===== config.mk =====
export PLATFORM = asap7
export DESIGN_NAME = line_clear_ctrl
export DESIGN_NICKNAME = d
export VERILOG_FILES = /design/src/rtl/line_clear_ctrl.sv
export SDC_FILE = /design/constraint.sdc
export NUM_CORES = 1
export LEC_CHECK = 0
export ABC_AREA = 1
export BUFFER_PORTS_ARGS = -buffer_cell BUFx3_ASAP7_75t_R
export CAP_MARGIN = 40
export CORE_AREA = 1 1 12.8 13
export CORNER = TC
export CTS_BUF_LIST = BUFx8_ASAP7_75t_R BUFx16f_ASAP7_75t_R
export CTS_CLUSTER_DIAMETER = 25
export DETAILED_ROUTE_END_ITERATION = 8
export DIE_AREA = 0 0 13.8 14
export PLACE_DENSITY = 0.74
export SYNTH_ARGS = -nofsm -noshare
export SYNTH_HDL_FRONTEND = slang
export SYNTH_SLANG_ARGS = --single-unit

===== constraint.sdc =====
# times in ps, capacitances in fF
create_clock -name clk_i -period 850 [get_ports clk_i]
set_clock_uncertainty 20 [all_clocks]
set_input_delay 42.5 -clock clk_i [delete_from_list [all_inputs] [get_ports clk_i]]
set_output_delay 42.5 -clock clk_i [all_outputs]
set_load 2 [all_outputs]

===== src/rtl/line_clear_ctrl.sv =====
// Row compaction sequencer for the Tetris grid: removes full rows bottom-up and zero-fills the top.
// Optional pre-clear flash of full rows is enabled by defining LCC_FLASH_EN.
module line_clear_ctrl #(
  parameter int ROWS   = 20,
  parameter int COLS   = 10,
  parameter int CELL_W = 4
`ifdef LCC_FLASH_EN
  ,
  parameter logic [CELL_W-1:0] FLASH_COLOR  = 4'h7,
  parameter int                FLASH_CYCLES = 6250000
`endif
) (
  input  logic                       clk_i,
  input  logic                       rst_n_i,
  input  logic                       start_i,
  output logic                       busy_o,
  output logic                       done_o,
  output logic [$clog2(ROWS+1)-1:0]  lines_cleared_o,
  output logic [$clog2(ROWS)-1:0]    rd_addr_o,
  input  logic [COLS*CELL_W-1:0]     rd_data_i,
  output logic                       wr_en_o,
  output logic [$clog2(ROWS)-1:0]    wr_addr_o,
  output logic [COLS*CELL_W-1:0]     wr_data_o
);

  localparam int AW = $clog2(ROWS);
  localparam int CW = $clog2(ROWS+1);
  localparam int DW = COLS*CELL_W;

  typedef enum logic [3:0] {
    IDLE,
    RD,
    CHK,
    WR,
    FILL,
`ifdef LCC_FLASH_EN
    FLASH_RD,
    FLASH_CHK,
    FLASH_WAIT,
`endif
    DONE
  } state_t;

  state_t          state_q, state_d;
  logic [AW-1:0]   src_q, src_d;
  logic [AW-1:0]   dst_q, dst_d;
  logic [CW-1:0]   count_q, count_d;
  logic [CW-1:0]   lines_q, lines_d;
  logic [DW-1:0]   row_q, row_d;
  logic            row_full;

`ifdef LCC_FLASH_EN
  localparam int TW = $clog2(FLASH_CYCLES+1);
  logic [TW-1:0]   timer_q, timer_d;
  logic            hit_q, hit_d;
`endif

  always_comb begin
    row_full = 1'b1;
    for (int c = 0; c < COLS; c++) begin
      if (rd_data_i[c*CELL_W +: CELL_W] == '0) row_full = 1'b0;
    end
  end

  always_ff @(posedge clk_i) begin
    if (!rst_n_i) begin
      state_q <= IDLE;
      src_q   <= '0;
      dst_q   <= '0;
      count_q <= '0;
      lines_q <= '0;
      row_q   <= '0;
`ifdef LCC_FLASH_EN
      timer_q <= '0;
      hit_q   <= 1'b0;
`endif
    end else begin
      state_q <= state_d;
      src_q   <= src_d;
      dst_q   <= dst_d;
      count_q <= count_d;
      lines_q <= lines_d;
      row_q   <= row_d;
`ifdef LCC_FLASH_EN
      timer_q <= timer_d;
      hit_q   <= hit_d;
`endif
    end
  end

  always_comb begin
    state_d   = state_q;
    src_d     = src_q;
    dst_d     = dst_q;
    count_d   = count_q;
    lines_d   = lines_q;
    row_d     = row_q;
    wr_en_o   = 1'b0;
    wr_addr_o = dst_q;
    wr_data_o = '0;
`ifdef LCC_FLASH_EN
    timer_d   = timer_q;
    hit_d     = hit_q;
`endif
    case (state_q)
      IDLE: begin
        if (start_i) begin
          src_d   = AW'(ROWS-1);
          dst_d   = AW'(ROWS-1);
          count_d = '0;
`ifdef LCC_FLASH_EN
          hit_d   = 1'b0;
          state_d = FLASH_RD;
`else
          state_d = RD;
`endif
        end
      end
      RD: state_d = CHK;
      CHK: begin
        if (row_full) begin
          count_d = count_q + 1'b1;
          src_d   = src_q - 1'b1;
          state_d = (src_q == '0) ? FILL : RD;
        end else if (src_q == dst_q) begin
          // Row already in its final place: skip the write.
          src_d   = src_q - 1'b1;
          dst_d   = dst_q - 1'b1;
          state_d = (src_q == '0) ? FILL : RD;
        end else begin
          row_d   = rd_data_i;
          state_d = WR;
        end
      end
      WR: begin
        wr_en_o   = 1'b1;
        wr_data_o = row_q;
        src_d     = src_q - 1'b1;
        dst_d     = dst_q - 1'b1;
        state_d   = (src_q == '0) ? FILL : RD;
      end
      FILL: begin
        // After the scan dst == count-1, so rows dst..0 are exactly the vacated rows.
        if (count_q == '0) begin
          lines_d = count_q;
          state_d = DONE;
        end else begin
          wr_en_o = 1'b1;
          if (dst_q == '0) begin
            lines_d = count_q;
            state_d = DONE;
          end else begin
            dst_d = dst_q - 1'b1;
          end
        end
      end
`ifdef LCC_FLASH_EN
      FLASH_RD: state_d = FLASH_CHK;
      FLASH_CHK: begin
        if (row_full) begin
          wr_en_o   = 1'b1;
          wr_addr_o = src_q;
          wr_data_o = {COLS{FLASH_COLOR}};
          hit_d     = 1'b1;
        end
        if (src_q == '0) begin
          src_d = AW'(ROWS-1);
          if (hit_q || row_full) begin
            timer_d = TW'(FLASH_CYCLES-1);
            state_d = FLASH_WAIT;
          end else begin
            state_d = RD;
          end
        end else begin
          src_d   = src_q - 1'b1;
          state_d = FLASH_RD;
        end
      end
      FLASH_WAIT: begin
        if (timer_q == '0) state_d = RD;
        else               timer_d = timer_q - 1'b1;
      end
`endif
      DONE: state_d = IDLE;
      default: state_d = IDLE;
    endcase
  end

  assign busy_o          = (state_q != IDLE) && (state_q != DONE);
  assign done_o          = (state_q == DONE);
  assign lines_cleared_o = lines_q;
  assign rd_addr_o       = src_q;

endmodule


==> results.sh, run 1 <==
export IMPL_status="completed"
export IMPL_grt_usage_pct=7.36
export IMPL_intPower_mw=0.210
export IMPL_synth_net_count=463
export IMPL_synth_top_cell_area_share_pct=33.7
export IMPL_finalCritPeriodShare_pct=57.2
export IMPL_rsz0062_at_grt="no"
export IMPL_pin_count=101
export IMPL_port_buffers=100
export IMPL_cts_tree="done"
export IMPL_leakagePower_nw=61.8
export IMPL_sw_frac_of_total_pct=37.4
export IMPL_reg2reg_from="state_q[2]"
export IMPL_tightestPinTransition_ps=237
export IMPL_fin_ws_ps=364
export IMPL_die_h_um=14
export IMPL_wirelength_um=1110
export IMPL_synth_area_sq_um=54.4
export IMPL_die_area_sq_um=193
export IMPL_ys_seq_area_share_pct=33.7
export IMPL_route_m4_wl_um=98
export IMPL_dp_hpwl_um=864
export IMPL_cp_end_kind="flop"
export IMPL_post_cts_setup_buffers=0
export IMPL_tns_ps=0
export IMPL_initial_core_util_pct=38.9
export IMPL_critPathMaxFanout=44
export IMPL_combPwrFrac_pct=39.6
export IMPL_final_cell_mix="BUFx3 (101), NOR2x1 (72), DFFHQNx1 (63)"
export IMPL_ir_drop_v=0.00114
export IMPL_post_synth_cell_area_avg_sq_um=0.130
export IMPL_wl_m3_um=511
export IMPL_fillers=691
export IMPL_period_minus_slack_ps=486
export IMPL_fmax_mhz=2060
export IMPL_drv_slew=0
export IMPL_p_seq_share_pct=37.6
export IMPL_path_clk_slew_ps=15
export IMPL_start_kind="flop"
export IMPL_cts_sinks=63
export IMPL_hold_start="rd_data_i[31]"
export IMPL_switching_power_mw=0.126
export IMPL_routedWlPerCell_um=1.72
export IMPL_synth_area_leaders="DFFHQNx1 (34%), AOI21x1 (13%), OAI21x1 (12%), NOR2x1 (12%), NAND3x1 (5.0%)"
export IMPL_cts_resized=0
export IMPL_grt_pass1_vias=3950
export IMPL_drt_initial_drc_count=84
export IMPL_wl_m2_um=457
export IMPL_synth_top_area_cell="DFFHQNx1"
export IMPL_r2r_slack_ps=364
export IMPL_ant_nets=0
export IMPL_cap_violations=0
export IMPL_syn_inst=420
export IMPL_critPathArrivalTime_ps=502
export IMPL_hp_class="primary input to flop"
export IMPL_drt_vias_per_instance=6.29
export IMPL_r2r_end="row_q[22]"
export IMPL_vias=4039
export IMPL_relSlewSlack_pct=25.9
export IMPL_diodes=0
export IMPL_rr_worst_depth=8
export IMPL_cts_root_buf="BUFx8"
export IMPL_critPathRequiredTime_ps=866
export IMPL_p_clk_share_pct=22.9
export IMPL_area_growth_pct=27.3
export IMPL_drc_errors=0
export IMPL_holdPathEnd="row_q[31]"
export IMPL_cts_buffers=9
export IMPL_pre_cts_slack_ps=368
export IMPL_yosysWarnings=1
export IMPL_drive_gt1_share_pct=36.3
export IMPL_min_path_cells=4
export IMPL_htree_levels=3
export IMPL_cts_buffer_depth=2
export IMPL_power_density_mw_per_mm2=4850
export IMPL_coreArea_sq_um=140
export IMPL_path_class="flop to flop"
export IMPL_ys_ff_latch=63
export IMPL_grt_overflow_total=0
export IMPL_ys_types=28
export IMPL_final_common_cell="BUFx3"
export IMPL_setup_viol=0
export IMPL_rows=44
export IMPL_finalHoldViolations=0
export IMPL_die_width_um=13.8
export IMPL_grt_pass1_wl_um=1860
export IMPL_nNetsFinal=593
export IMPL_clk_latency_ps=53
export IMPL_first_pass_iters=3
export IMPL_grt_start_max_net_pins=45
export IMPL_gp_congestion=0.567
[cell families (layout without fill, tap and decap cells)]
family | Yosys count | in the layout | synth area share (%)
AND/OR/NAND/NOR | 146 | 146 | 27.1
buffers and inverters | 61 | 195 | 6.99
flip-flops | 63 | 63 | 33.7
XOR/XNOR | 8 | 8 | 2.36
AO/OA/AOI/OAI | 142 | 142 | 29.8
[sequential cells by signal, summed over array words and instances (netlist names)]
signal / cells
row_q: 40
count_q: 5
lines_cleared_o: 5
rd_addr_o: 5
wr_addr_o: 5
state_q: 3
[layer usage]
layer	part of all wire (%)	GRT usage (%)	vias up
M1	-	-	1640
M2	41	17.4	2127
M3	46	13.9	222
M4	8.9	2.28	50
M5	3.5	2.39	0
M6	0	0	0
M7	0	0	-
[worst max-delay path: stages, from the launching register on]
cell	delay, ps
DFFHQNx1	78
INVx3	22
NOR2x2	27
NAND2x2	32
AOI21x1	24
NAND2x2	103
BUFx3	106
OAI21x1	26
AOI21x1	18
[cell usage after synthesis (all sizes together)]
library cell and number:
AOI22 1, XOR2 8, OR3 5, INV 38, BUF 23, NAND3 18
AND2 7, OA21 20, AO22 1, NOR3 4, OR2 1, NOR2 73
AOI21 60, NAND2 30, AND3 7, AND4 1, AO21 3, OAI21 57
DFFHQN 63
[power by group through the flow]
stage	combinational, mW	sequential [mW]	clock, mW
floorplan	0.111	0.126	0
global placement	0.128	0.129	0
detailed placement	0.130	0.129	0
CTS	0.133	0.126	0.0782
global route	0.140	0.127	0.0810
finish	0.133	0.126	0.0769
[final cells by class]
class	count	area (sq um)	area share [%]
Timing Repair Buffer	142	12.2	17.6
Clock buffer	11	1.92	2.78
Inverter	38	1.72	2.48
Tap cell	88	2.57	3.70
Sequential cell	63	18.4	26.5
Clock inverter	4	0.248	0.358
Multi-Input combinational cell	296	32.3	46.6
[per-stage QoR]
stage	power (mW)	instances	util (%)	hold slack (ps)	cell area [sq um]
after global placement	0.257	586	45.6	34.6	63.8
after CTS	0.338	642	49.5	8.18	69.3
after detailed placement	0.259	587	45.9	35.0	64.2
after global routing	0.348	642	49.5	7.76	69.3
final	0.336	642	49.5	8.95	69.3
after floorplan	0.237	420	-	29.5	54.4
[worst max path at each step]
stage                           from         to  slack (ps)  cells past startpoint
after floorplan           state_q[2]  row_q[21]         559                     10
after global placement    state_q[2]  row_q[24]         380                      8
after detailed placement  state_q[2]  row_q[23]         368                      8
after CTS                 state_q[2]  row_q[26]         366                      8
after global routing      state_q[2]  row_q[28]         346                      8
final                     state_q[2]  row_q[22]         364                      8
[repair_timing]
action | in CTS | in global routing
hold endpoints to repair | 40 | 0
endpoints found under the setup margin | 0 | 0
hold buffers | 40 | 0
(Power assumes the default switching activity.)
==> run 2, diff against run 1 <==
- ABC_AREA: 1 -> 0
- CORE_AREA: 1 1 12.8 13 -> 1 1 12.4 12.6
- DIE_AREA: 0 0 13.8 14 -> 0 0 13.4 13.6
- PLACE_DENSITY: 0.74 -> 0.77
- clock period: 850 -> 440 ps (I/O delays scaled with it)
==> results.sh, run 2 <==
export IMPL_area_growth_pct=33.6
export IMPL_rr_worst_depth=6
export IMPL_final_cell_mix="BUFx3 (102), BUFx2 (80), DFFHQNx1 (63)"
export IMPL_clk_latency_ps=54
export IMPL_regMostFlops="row_q"
export IMPL_rows=42
export IMPL_ir_drop_v=0.00284
export IMPL_relSlewSlack_pct=46.2
export IMPL_hold_start="rst_n_i"
export IMPL_pin_count=101
export IMPL_min_path_cells=2
export IMPL_wirelength_um=1220
export IMPL_synth_net_count=425
export IMPL_synth_area_leaders="DFFHQNx1 (36%), OAI21x1 (11%), OA211x2 (11%), NOR2x1 (7.9%), OA21x2 (2.8%)"
export IMPL_grt_start_max_net_pins=67
export IMPL_fmax_mhz=2660
export IMPL_drt_vias_per_instance=6.89
export IMPL_grt_pass1_vias=4063
export IMPL_largest_reg_flops=40
export IMPL_post_synth_cell_area_avg_sq_um=0.133
export IMPL_slowest_stage="DFFHQNx1"
export IMPL_coreArea_sq_um=129
export IMPL_nNetsFinal=585
export IMPL_synth_comb_area_leader="compound AO/OA/AOI/OAI gates"
export IMPL_critPathRequiredTime_ps=398
export IMPL_die_area_sq_um=182
export IMPL_grt_pass1_wl_um=1920
export IMPL_ys_types=30
export IMPL_power_density_mw_per_mm2=7760
export IMPL_synthAdderAreaFrac_pct=0
export IMPL_synth_commonest_cells="DFFHQNx1 (63), OAI21x1 (50), OA211x2 (47), NOR2x1 (46), INVx1 (25)"
export IMPL_dpl_cell_area_sq_um=59.1
export IMPL_synth_top_area_cell="DFFHQNx1"
export IMPL_cts_resized=0
export IMPL_drc_errors=0
export IMPL_crit_chain="INVx1, OR3x1, BUFx3, NOR2x1, BUFx3"
export IMPL_synth_flop_cell="DFFHQNx1"
export IMPL_vias=4350
export IMPL_port_buffers=100
export IMPL_critPathArrivalTime_ps=334
export IMPL_path_class="flop to output pin"
export IMPL_synth_top_cell_area_share_pct=36.2
export IMPL_ys_seq_area_share_pct=36.2
export IMPL_cts_buffer_depth=2
export IMPL_rsz0062_at_grt="no"
export IMPL_fillers=605
export IMPL_setup_viol=0
export IMPL_synthXorXnorAreaFrac_pct=3.22
export IMPL_drv_slew=0
export IMPL_syn_inst=382
export IMPL_final_cells=631
export IMPL_finalCritPeriodShare_pct=85.4
export IMPL_cap_violations=0
export IMPL_cts_sinks=63
export IMPL_path_clk_slew_ps=17
export IMPL_post_cts_setup_buffers=0
export IMPL_holdBufCountCts=80
export IMPL_die_h_um=13.6
export IMPL_gp_congestion=0.550
export IMPL_hp_class="primary input to flop"
export IMPL_grt_usage_pct=8.15
export IMPL_dp_hpwl_um=817
export IMPL_post_place_cells=535
export IMPL_routedWlPerCell_um=1.93
export IMPL_final_cell_area_sq_um=67.8
export IMPL_synth_area_sq_um=50.8
export IMPL_startpoint="state_q[2]"
export IMPL_yosysWarnings=1
export IMPL_cp_slowest_stage_delay_ps=88
export IMPL_initial_core_util_pct=39.5
export IMPL_first_pass_iters=3
export IMPL_cts_root_buf="BUFx8"
export IMPL_drive_gt1_share_pct=52.1
export IMPL_final_common_cell="BUFx3"
export IMPL_die_width_um=13.4
export IMPL_period_minus_slack_ps=376
export IMPL_drt_initial_drc_count=40
export IMPL_cts_tree="done"
export IMPL_cp_end_kind="output pin"
export IMPL_finalHoldViolations=0
export IMPL_synth_simple_area_share_pct=20.4
export IMPL_async_flop_share_pct=0
export IMPL_htree_levels=3
export IMPL_cts_buffers=9
export IMPL_grt_overflow_total=0
export IMPL_diodes=0
export IMPL_synth_compound_area_share_pct=31.4
export IMPL_tightestPinTransition_ps=172
export IMPL_leakagePower_nw=67.5
export IMPL_crit_top_cell="BUFx3"
export IMPL_ys_ff_latch=63
export IMPL_reg2reg_from="wr_addr_o[0]"
export IMPL_start_kind="flop"
export IMPL_yosysMostFrequentCell="DFFHQNx1"
export IMPL_ant_nets=0
export IMPL_tns_ps=0
export IMPL_critPathMaxFanout=29
export IMPL_status="completed"
==> run 2: cell types whose count changed after synthesis, moves of 6 or more <==
cell     delta
OAI21x1     -7
AO32x1      +8
OR4x1      +11
BUFx3       +6
OA211x2    +47
AND3x1      +8
OA21x2      -6
AOI21x1    -57
INVx1      -11
NAND3x1    -17
NOR2x1     -26
NAND2x1    -16
==> run 2: per-stage QoR <==
| step | total power [mW] | setup slack [ps] | hold slack (ps) | utilization (%) |
|---|---|---|---|---|
| finish | 0.526 | 64.3 | 10.6 | 52.8 |
| global placement | 0.332 | 91.5 | 37.4 | 45.9 |
| global route | 0.539 | 49.2 | 12.6 | 52.8 |
| floorplan | 0.322 | 142 | 21.4 | - |
| detailed placement | 0.334 | 85.1 | 37.5 | 45.9 |
| CTS | 0.527 | 68.9 | 12.5 | 52.8 |
==> run 2: kinds of logic after synthesis <==
logic type	after synthesis
compound gates	135
xor+xnor	10
buf+inv	60
flops	63
simple gates	114
==> run 2: path summary, 6_finish.rpt <==
path                              to  slack (ps)
hold / removal          wr_addr_o[4]          11
hold reg to reg   lines_cleared_o[4]          56
setup / recovery       wr_data_o[21]          64
setup reg to reg        rd_addr_o[2]          77
==> run 2: layer usage <==
layer / routed length, um / track usage, % / up-vias
M1: - / - / 1684
M2: 449 / 17.6 / 2295
M3: 589 / 16.5 / 303
M4: 114 / 2.50 / 68
M5: 62 / 2.96 / 0
M6: 0 / 0 / 0
M7: 0 / 0 / -
==> run 2: critical path: cells and delay by family (launching register included) <==
kind / cells / cell delay, ps
buffers and inverters: 3 / 112
flip-flops: 1 / 88
AND/OR/NAND/NOR: 2 / 64
==> run 2: power by group <==
part	total, mW	internal (mW)	switching (mW)
combinational	0.137	0.0649	0.0718
clock	0.185	0.112	0.0730
sequential	0.204	0.189	0.0155
total	0.526	0.366	0.160
==> run 2: final cells by class <==
class	count	area [sq um]	area share, %
Multi-Input combinational cell	259	27.9	41.2
Tap cell	84	2.45	3.61
Timing Repair Buffer	184	15.0	22.2
Sequential cell	63	18.4	27.1
Clock buffer	12	2.39	3.52
Inverter	25	1.09	1.61
Clock inverter	4	0.554	0.817
==> run 3, diff against run 2 <==
- CORE_AREA: 1 1 12.4 12.6 -> 1 1 9.8 13.4
- DIE_AREA: 0 0 13.4 13.6 -> 0 0 10.8 14.4
- PLACE_DENSITY: 0.77 -> 0.87
==> results.sh, run 3 (same netlist as run 2, synthesis figures left out) <==
export IMPL_status="completed"
export IMPL_die_h_um=14.4
export IMPL_relSlewSlack_pct=47.3
export IMPL_critPathMaxFanout=40
export IMPL_period_minus_slack_ps=374
export IMPL_path_class="flop to output pin"
export IMPL_slowest_stage="DFFHQNx1"
export IMPL_coreArea_sq_um=106
export IMPL_start_kind="flop"
export IMPL_finalHoldViolations=0
export IMPL_first_pass_iters=4
export IMPL_grt_overflow_total=0
export IMPL_cap_violations=0
export IMPL_area_growth_pct=33.4
export IMPL_final_common_cell="BUFx3"
export IMPL_cp_end_kind="output pin"
export IMPL_drt_initial_drc_count=126
export IMPL_grt_usage_pct=9.89
export IMPL_cts_sinks=63
export IMPL_crit_family="buffers and inverters"
export IMPL_critical_path_buf_inv_count=3
export IMPL_cp_slowest_stage_delay_ps=86
export IMPL_initial_core_util_pct=47.8
export IMPL_ir_drop_v=0.00239
export IMPL_leakagePower_nw=67.7
export IMPL_diodes=0
export IMPL_fmax_mhz=2670
export IMPL_drv_slew=0
export IMPL_dp_hpwl_um=809
export IMPL_largest_reg_flops=40
export IMPL_final_cell_mix="BUFx3 (101), BUFx2 (80), DFFHQNx1 (63)"
export IMPL_die_width_um=10.8
export IMPL_hp_class="primary input to flop"
export IMPL_nNetsFinal=585
export IMPL_regMostFlops="row_q"
export IMPL_tns_ps=0
export IMPL_grt_pass1_vias=4144
export IMPL_tightestPinTransition_ps=169
export IMPL_grt_pass1_wl_um=1960
export IMPL_rsz0062_at_grt="no"
export IMPL_clk_latency_ps=53
export IMPL_cts_buffer_depth=2
export IMPL_cts_buffers=9
export IMPL_htree_levels=3
export IMPL_drc_errors=0
export IMPL_grt_start_max_net_pins=67
export IMPL_wirelength_um=1230
export IMPL_pin_count=101
export IMPL_rows=45
export IMPL_port_buffers=100
export IMPL_critPathArrivalTime_ps=332
export IMPL_die_area_sq_um=156
export IMPL_path_clk_slew_ps=15
export IMPL_vias=4244
export IMPL_drive_gt1_share_pct=51.8
export IMPL_setup_viol=0
export IMPL_cts_tree="done"
export IMPL_cts_root_buf="BUFx8"
export IMPL_routedWlPerCell_um=1.93
export IMPL_gp_congestion=0.528
export IMPL_drt_vias_per_instance=6.67
export IMPL_final_core_util_pct=63.7
export IMPL_ant_nets=0
export IMPL_critPathRequiredTime_ps=398
export IMPL_finalCritPeriodShare_pct=85.0
export IMPL_power_density_mw_per_mm2=7500
export IMPL_post_cts_setup_buffers=0
export IMPL_crit_chain="INVx1, OR3x1, BUFx6f, NOR2x1, BUFx3"
==> run 3: changes by cell type in the layout (fill, tap and decap cells not counted) <==
cell,before,now
BUFx3,102,101
BUFx8,10,11
CKINVDCx5p33,1,0
INVx1,25,26
INVx5,1,0
==> run 3: repair_timing <==
item / in CTS / in global routing
endpoints found under the hold margin: 40 / 0
hold buffers: 80 / 0
resized for setup: 0 / 0
endpoints found under the setup margin: 0 / 0
==> run 3: metal layers <==
layer | GRT usage [%] | routed length, um | vias to the layer above | share of wire [%]
M7 | 0 | 0 | - | 0
M6 | 0 | 0 | 0 | 0
M5 | 4.99 | 71 | 0 | 5.8
M4 | 2.84 | 120 | 58 | 9.8
M3 | 20.7 | 644 | 281 | 52
M2 | 19.5 | 391 | 2222 | 32
M1 | - | - | 1683 | -
==> run 3: tightest hold or removal path: cells and delay by family <==
| family | cells | cell delay (ps) |
|---|---|---|
| buffers and inverters | 1 | 16 |
| AO/OA/AOI/OAI | 3 | 62 |
==> run 3: worst paths after layout <==
path,slack [ps],from,cells past startpoint,endpoint
max,66,state_q[2],5,wr_data_o[5]
min,14,start_i,4,state_q[1]
max reg2reg,88,wr_addr_o[0],5,row_q[2]
min reg2reg,57,lines_cleared_o[2],2,lines_cleared_o[2]
==> run 3: cell type report <==
class / count / area (sq um)
Tap cell: 90 / 2.62
Fill cell: 454 / 38.6
Inverter: 25 / 1.09
Clock inverter: 3 / 0.175
Sequential cell: 63 / 18.4
Timing Repair Buffer: 184 / 15.3
Clock buffer: 12 / 2.25
Multi-Input combinational cell: 259 / 27.9
==> run 3: power by group <==
group	switching, mW	internal [mW]	leakage (nW)
registers	0.0155	0.189	13.9
logic	0.0717	0.0658	50.5
clock network	0.0639	0.101	3.29
total	0.151	0.357	67.7
==> run 3: per-stage QoR <==
stage | hold slack, ps | instances | cell area, sq um | power, mW | setup WS, ps
after CTS | 13.3 | 636 | 67.7 | 0.507 | 80.5
after floorplan | 21.4 | 382 | 50.8 | 0.322 | 142
after global placement | 37.3 | 540 | 59.2 | 0.331 | 92.9
after global routing | 14.0 | 636 | 67.7 | 0.520 | 61.1
after detailed placement | 37.6 | 541 | 59.5 | 0.334 | 87.4
final | 14.2 | 636 | 67.7 | 0.508 | 66.0
